$ cat src/rtl/mc_controller.sv
// mc_controller: multicycle MIPS-style control FSM with a memory-wait timeout.
// Define MC_CONTROLLER_BNE_EN to decode bne (000101) as a branch on not-equal.
module mc_controller #(
    parameter int ALU_CTL_W      = 3,
    parameter int FETCH_WAIT_MAX = 15
) (
    input  logic                 clk_i,
    input  logic                 rst_n_i,
    input  logic [5:0]           op_i6,
    input  logic [5:0]           funct_i6,
    input  logic                 zero_i,
    input  logic                 mem_ready_i,
    output logic                 pc_en_o,
    output logic                 iord_o,
    output logic                 mem_req_o,
    output logic                 mem_write_o,
    output logic                 ir_write_o,
    output logic                 reg_dst_rtrd_o,
    output logic                 mem_to_reg_o,
    output logic                 enable_wreg_o,
    output logic                 alu_src_a_o,
    output logic [1:0]           alu_src_b_o2,
    output logic [1:0]           pc_src_o2,
    output logic [ALU_CTL_W-1:0] alu_control_o,
    output logic                 illegal_op_o,
    output logic                 mem_timeout_o,
    output logic [3:0]           state_o4
);
    typedef enum logic [3:0] {
        FETCH = 4'd0, DECODE = 4'd1, MEMADR = 4'd2, MEMRD = 4'd3, MEMWB = 4'd4, MEMWR = 4'd5,
        EXEC = 4'd6, ALUWB = 4'd7, BRANCH = 4'd8, ADDIEX = 4'd9, ADDIWB = 4'd10, JUMP = 4'd11
    } state_t;
    localparam logic [5:0] OP_LW = 6'b100011, OP_SW = 6'b101011, OP_R = 6'b000000, OP_BEQ = 6'b000100;
    localparam logic [5:0] OP_ADDI = 6'b001000, OP_J = 6'b000010, OP_BNE = 6'b000101;
`ifdef MC_CONTROLLER_BNE_EN
    localparam logic BNE_EN = 1'b1;
`else
    localparam logic BNE_EN = 1'b0;
`endif
    state_t     state_q, state_d;
    logic [7:0] wait_q, wait_d;
    logic [2:0] alu_ctl;
    logic       is_bne, waiting, timeout;

    assign is_bne        = BNE_EN && op_i6 == OP_BNE;
    assign alu_control_o = ALU_CTL_W'(alu_ctl);
    assign state_o4      = state_q;

    always_comb begin
        state_d        = state_q;
        pc_en_o        = 1'b0;
        iord_o         = 1'b0;
        mem_req_o      = 1'b0;
        mem_write_o    = 1'b0;
        ir_write_o     = 1'b0;
        reg_dst_rtrd_o = 1'b0;
        mem_to_reg_o   = 1'b0;
        enable_wreg_o  = 1'b0;
        alu_src_a_o    = 1'b0;
        alu_src_b_o2   = 2'b00;
        pc_src_o2      = 2'b00;
        alu_ctl        = 3'b000;
        illegal_op_o   = 1'b0;
        mem_timeout_o  = 1'b0;
        case (state_q)
            FETCH: begin
                mem_req_o    = 1'b1;
                alu_src_b_o2 = 2'b01;
                alu_ctl      = 3'b010;
                // gated by reset so no PC/IR load can happen while held in reset
                ir_write_o   = mem_ready_i & rst_n_i;
                pc_en_o      = mem_ready_i & rst_n_i;
                state_d      = mem_ready_i ? DECODE : FETCH;
            end
            DECODE: begin
                alu_src_b_o2 = 2'b11;
                alu_ctl      = 3'b010;
                case (op_i6)
                    OP_LW, OP_SW: state_d = MEMADR;
                    OP_R:         state_d = EXEC;
                    OP_BEQ:       state_d = BRANCH;
                    OP_ADDI:      state_d = ADDIEX;
                    OP_J:         state_d = JUMP;
                    OP_BNE: begin
                        state_d      = BNE_EN ? BRANCH : FETCH;
                        illegal_op_o = !BNE_EN;
                    end
                    default: begin
                        state_d      = FETCH;
                        illegal_op_o = 1'b1;
                    end
                endcase
            end
            MEMADR, ADDIEX: begin
                alu_src_a_o  = 1'b1;
                alu_src_b_o2 = 2'b10;
                alu_ctl      = 3'b010;
                state_d      = state_q == ADDIEX ? ADDIWB : (op_i6 == OP_LW ? MEMRD : MEMWR);
            end
            MEMRD: begin
                iord_o    = 1'b1;
                mem_req_o = 1'b1;
                state_d   = mem_ready_i ? MEMWB : MEMRD;
            end
            MEMWR: begin
                iord_o      = 1'b1;
                mem_req_o   = 1'b1;
                mem_write_o = 1'b1;
                state_d     = mem_ready_i ? FETCH : MEMWR;
            end
            MEMWB: begin
                enable_wreg_o = 1'b1;
                mem_to_reg_o  = 1'b1;
                state_d       = FETCH;
            end
            EXEC: begin
                case (funct_i6)
                    6'b100000: alu_ctl = 3'b010;
                    6'b100010: alu_ctl = 3'b110;
                    6'b100100: alu_ctl = 3'b000;
                    6'b100101: alu_ctl = 3'b001;
                    6'b101010: alu_ctl = 3'b111;
                    default: begin
                        alu_ctl      = 3'b010;
                        illegal_op_o = 1'b1;
                    end
                endcase
                state_d = ALUWB;
            end
            ALUWB: begin
                enable_wreg_o  = 1'b1;
                reg_dst_rtrd_o = 1'b1;
                state_d        = FETCH;
            end
            ADDIWB: begin
                enable_wreg_o = 1'b1;
                state_d       = FETCH;
            end
            BRANCH: begin
                alu_src_a_o = 1'b1;
                pc_src_o2   = 2'b01;
                alu_ctl     = 3'b110;
                pc_en_o     = is_bne ? !zero_i : zero_i;
                state_d     = FETCH;
            end
            JUMP: begin
                pc_src_o2 = 2'b10;
                pc_en_o   = 1'b1;
                state_d   = FETCH;
            end
            default: state_d = FETCH;
        endcase
        waiting = mem_req_o && !mem_ready_i;
        timeout = waiting && wait_q == 8'(FETCH_WAIT_MAX);
        // a timed-out write must not strobe memory on the abandoning cycle
        if (timeout) begin
            state_d       = FETCH;
            mem_write_o   = 1'b0;
            mem_timeout_o = 1'b1;
        end
        wait_d = (state_d != state_q || timeout) ? 8'd0 : wait_q + 8'(waiting);
    end

    always_ff @(posedge clk_i or negedge rst_n_i) begin
        if (!rst_n_i) begin
            state_q <= FETCH;
            wait_q  <= 8'd0;
        end else begin
            state_q <= state_d;
            wait_q  <= wait_d;
        end
    end
endmodule

$ cat config.mk
export PLATFORM = ihp-sg13g2
export DESIGN_NAME = mc_controller
export DESIGN_NICKNAME = d
export VERILOG_FILES = /design/src/rtl/mc_controller.sv
export SDC_FILE = /design/constraint.sdc
export NUM_CORES = 1
export LEC_CHECK = 0
export ABC_AREA = 1
export BUFFER_PORTS_ARGS = -buffer_cell sg13g2_buf_4
export CORE_AREA = 24 24 87 90
export CTS_BUF_LIST = sg13g2_buf_8
export CTS_CLUSTER_SIZE = 7
export DETAILED_ROUTE_END_ITERATION = 10
export DIE_AREA = 0 0 111 114
export GPL_ROUTABILITY_DRIVEN = 0
export HOLD_SLACK_MARGIN = 0.06
export MAX_ROUTING_LAYER = Metal4
export PLACE_DENSITY = 0.8
export SYNTH_ARGS = -nofsm -noshare
export SYNTH_HDL_FRONTEND = slang
export SYNTH_SLANG_ARGS = --single-unit
export TNS_END_PERCENT = 100
$ cat constraint.sdc
create_clock -name clk_i -period 1.1 [get_ports clk_i]
set_input_delay 0.11 -clock clk_i [delete_from_list [all_inputs] [get_ports clk_i]]
set_output_delay 0.11 -clock clk_i [all_outputs]
set_load 0.005 [all_outputs]
==> metrics <==
vias per std cell=~5.8; VDD IR max=around 8.0 mV; worst reg2reg path startpoint=state_o4[0]$_DFF_PN0_; Reg2Reg Depth=11; All-Layer GR Usage=just over 9%; max-fanout violation count=0; Startpoint Class=register; number of well taps=0; Die X=111 µm; Power, Total=around 1.4 mW; Final min period=1.35 ns; switching part of the total=between 20% and 30%; Leak Pwr=a little under 70 nW; max_cap viols=0; # setup viols final=18; post-detail-place hpwl=between 4000 and 5000 µm; Reg2Reg Setup Slack=-0.25 ns; post-synth top area share=32.2%; # fillers=between 100 and 150; vias in the first global route=approximately 1500; PwrDens=~430 mW/mm²; RR Endpoint=wait_q[3]$_DFF_PN0_; TritonCTS Sinks=12; Comb pwr share=roughly a third; DRT Pass-1 Iters=4; Seq/Total Area, Yosys=32.2%; CTS Root Buffer Type=buf_8; Layout area overhead=80.3%; RSZ-0062 raised after global routing=true; share of cells above drive strength 1=36.2%; # nets final=307; post-route antenna net violation count=0; Clock Latency Late Sink=between 0.1 and 0.15 ns; failing checks=negative setup slack; Clock Power Share=22.2%; Cells after Synth=between 150 and 200; crit path to=wait_q[3]$_DFF_PN0_; crit path max fanout=4; Avg Cell Area, Syn=~11 µm²; cell-internal power=between 1 and 1.5 mW; wire length per cell=approximately 23 µm; YS warnings=1; Rel. slew slack=87.5%; sw power=0.356 mW; PortBufs=37; largest net degree at the start of global routing=9; H-tree levels=1; worst path cell trace=nand2_2 > inv_1 > buf_1 > nand3_1 > nor2b_1 > nand3_1 > nand2_1 > nand3_1 > nor2_2 > inv_2 > nor2_2; Iter 0 DRT Violations=150; number of buffers created by CTS=3; most common cell after layout, fill and taps aside=buf_1; Slew Limit Fails=0; period utilization=123%; cell taking the most area after synthesis=dfrbpq_1; Setup Skew=roughly 0.0043 ns; most frequent cells in the layout=buf_1, buf_4, nand2_1, inv_1, nand3_1; Die Y=~110 µm; Initial Utilization=around 48%; first-pass GRT wire length=9330 µm; critical path data arrival time=approximately 1.4 ns; Hold Fails Final Rpt=0; Rows=16; die footprint=about 0.013 mm²; top area cells in the synthesized netlist=dfrbpq_1, nand2_1, nand3_1, nor2_1, inv_1; Post-Synthesis Cell Area=~0.0018 mm²; critical path's most frequent cell=nand3_1; CTS tree=built; CP Launch Point=state_o4[0]$_DFF_PN0_; Core Region=approximately 0.0038 mm²; Yosys reg bits=12; part of the power in registers=45.4%; drc violations=0; slowest stage delay, CP=around 0.21 ns; final worst slack=-0.252 ns; Slew @ Worst Pin=about 0.31 ns; initial antenna violation count=0; Post-Route WL=approximately 6600 µm; Critical-path top delay cell=dfrbpq_2; Yosys cell types=21; HP Class=input pin to asynchronous set/reset pin; I/O pin count=38; Max Freq=roughly 740 MHz; # diodes=0; WP data required=1.10 ns; Hold Slack=~0.2 ns; clock-pin slew on the worst setup and hold paths=0.03 ns; crit end category=register; GRT overflow=0; status=finished with violations; syn nets=180; Crit Path Class=register to register; clock buffer depth=2; total number of vias=1681
worst max-delay path, delay by kind of cell (launching register included):
family,cells,cell delay [ns]
AND/OR/NAND/NOR,8,0.78
buffers and inverters,3,0.23
flip-flops,1,0.21
worst min-delay path by stage:
stage | startpoint | end | slack (ns) | cells after the start
finish | rst_n_i | state_o4[3]$_DFF_PN0_ | 0.20 | 1
global route | rst_n_i | state_o4[3]$_DFF_PN0_ | 0.20 | 1
CTS | rst_n_i | state_o4[3]$_DFF_PN0_ | 0.20 | 1
detailed placement | wait_q[0]$_DFF_PN0_ | wait_q[0]$_DFF_PN0_ | 0.26 | 1
global placement | wait_q[0]$_DFF_PN0_ | wait_q[0]$_DFF_PN0_ | 0.25 | 1
floorplan | rst_n_i | wait_q[0]$_DFF_PN0_ | 0.21 | 0
cells in the mapped netlist:
| library cell | number |
|---|---|
| nor3_2 | 1 |
| nand3_1 | 22 |
| nor2b_2 | 1 |
| nor2_1 | 20 |
| inv_4 | 2 |
| nor3_1 | 4 |
| nand2_1 | 37 |
| xnor2_1 | 1 |
| nand2_2 | 2 |
| inv_1 | 26 |
| o21ai_1 | 6 |
| nand4_1 | 3 |
| xor2_1 | 2 |
| nand3b_1 | 1 |
| nor2_2 | 4 |
| nor2b_1 | 6 |
| dfrbpq_1 | 12 |
| a21oi_1 | 8 |
| nand2b_1 | 2 |
| nor4_1 | 3 |
| or2_1 | 1 |
stage by stage:
step                      cell area (µm²)  TNS [ns]  worst slack (ns)  utilization, %  cells
after detailed placement             2770     -1.40            -0.172            72.8    255
after floorplan                      1840    -0.297            -0.112               -    164
after global placement               2770    -0.843            -0.111            72.8    255
after global routing                 3290     -4.74            -0.334            86.5    290
final                                3290     -3.11            -0.252            86.5    290
after CTS                            3080     -1.40            -0.139            80.9    274
state kept, by name, indices dropped and copies added (netlist names):
register,count
wait_q,8
state_o4,4
power groups by stage:
| stage | Combinational, mW | Clock [mW] | Sequential (mW) |
|---|---|---|---|
| final | 0.457 | 0.314 | 0.642 |
| after global routing | 0.499 | 0.330 | 0.643 |
| after CTS | 0.400 | 0.315 | 0.640 |
| after detailed placement | 0.358 | 0 | 0.646 |
| after global placement | 0.347 | 0 | 0.644 |
| after floorplan | 0.148 | 0 | 0.647 |
layout make-up:
cell class              count  area (µm²)  area share, %
multi-input cells         124        1200           36.3
clock buffers               3        70.8           2.15
repair buffers            122        1240           37.8
clock inverters             1        5.44          0.165
inverters                  28         180           5.46
flip-flops and latches     12         595           18.1
metal layers:
layer / global-route usage (%) / wire, µm / part of all wire [%] / up-vias
Metal2: 19.1 / 3580 / 54 / 780
Metal1: - / - / - / 788
Metal5: - / 0 / 0 / -
Metal4: 0.347 / 658 / 9.9 / 0
Metal3: 8.50 / 2390 / 36 / 113
logic make-up (layout without fill, tap and decap cells):
family / after synthesis / after routing / synth area share, %
AND/OR/NAND/NOR: 107 / 107 / 49.5
buffers and inverters: 28 / 154 / 8.95
AO/OA/AOI/OAI: 14 / 14 / 6.96
flip-flops: 12 / 12 / 32.2
XOR/XNOR: 3 / 3 / 2.39
timing repair:
item,CTS,global route
endpoints found under the setup margin,17,21
gates cloned,0,0
setup buffers,17,19
pin swaps,18,18
gates resized for setup,30,25
hold buffers,0,0
Note: power is estimated with default switching activity, not from simulation.
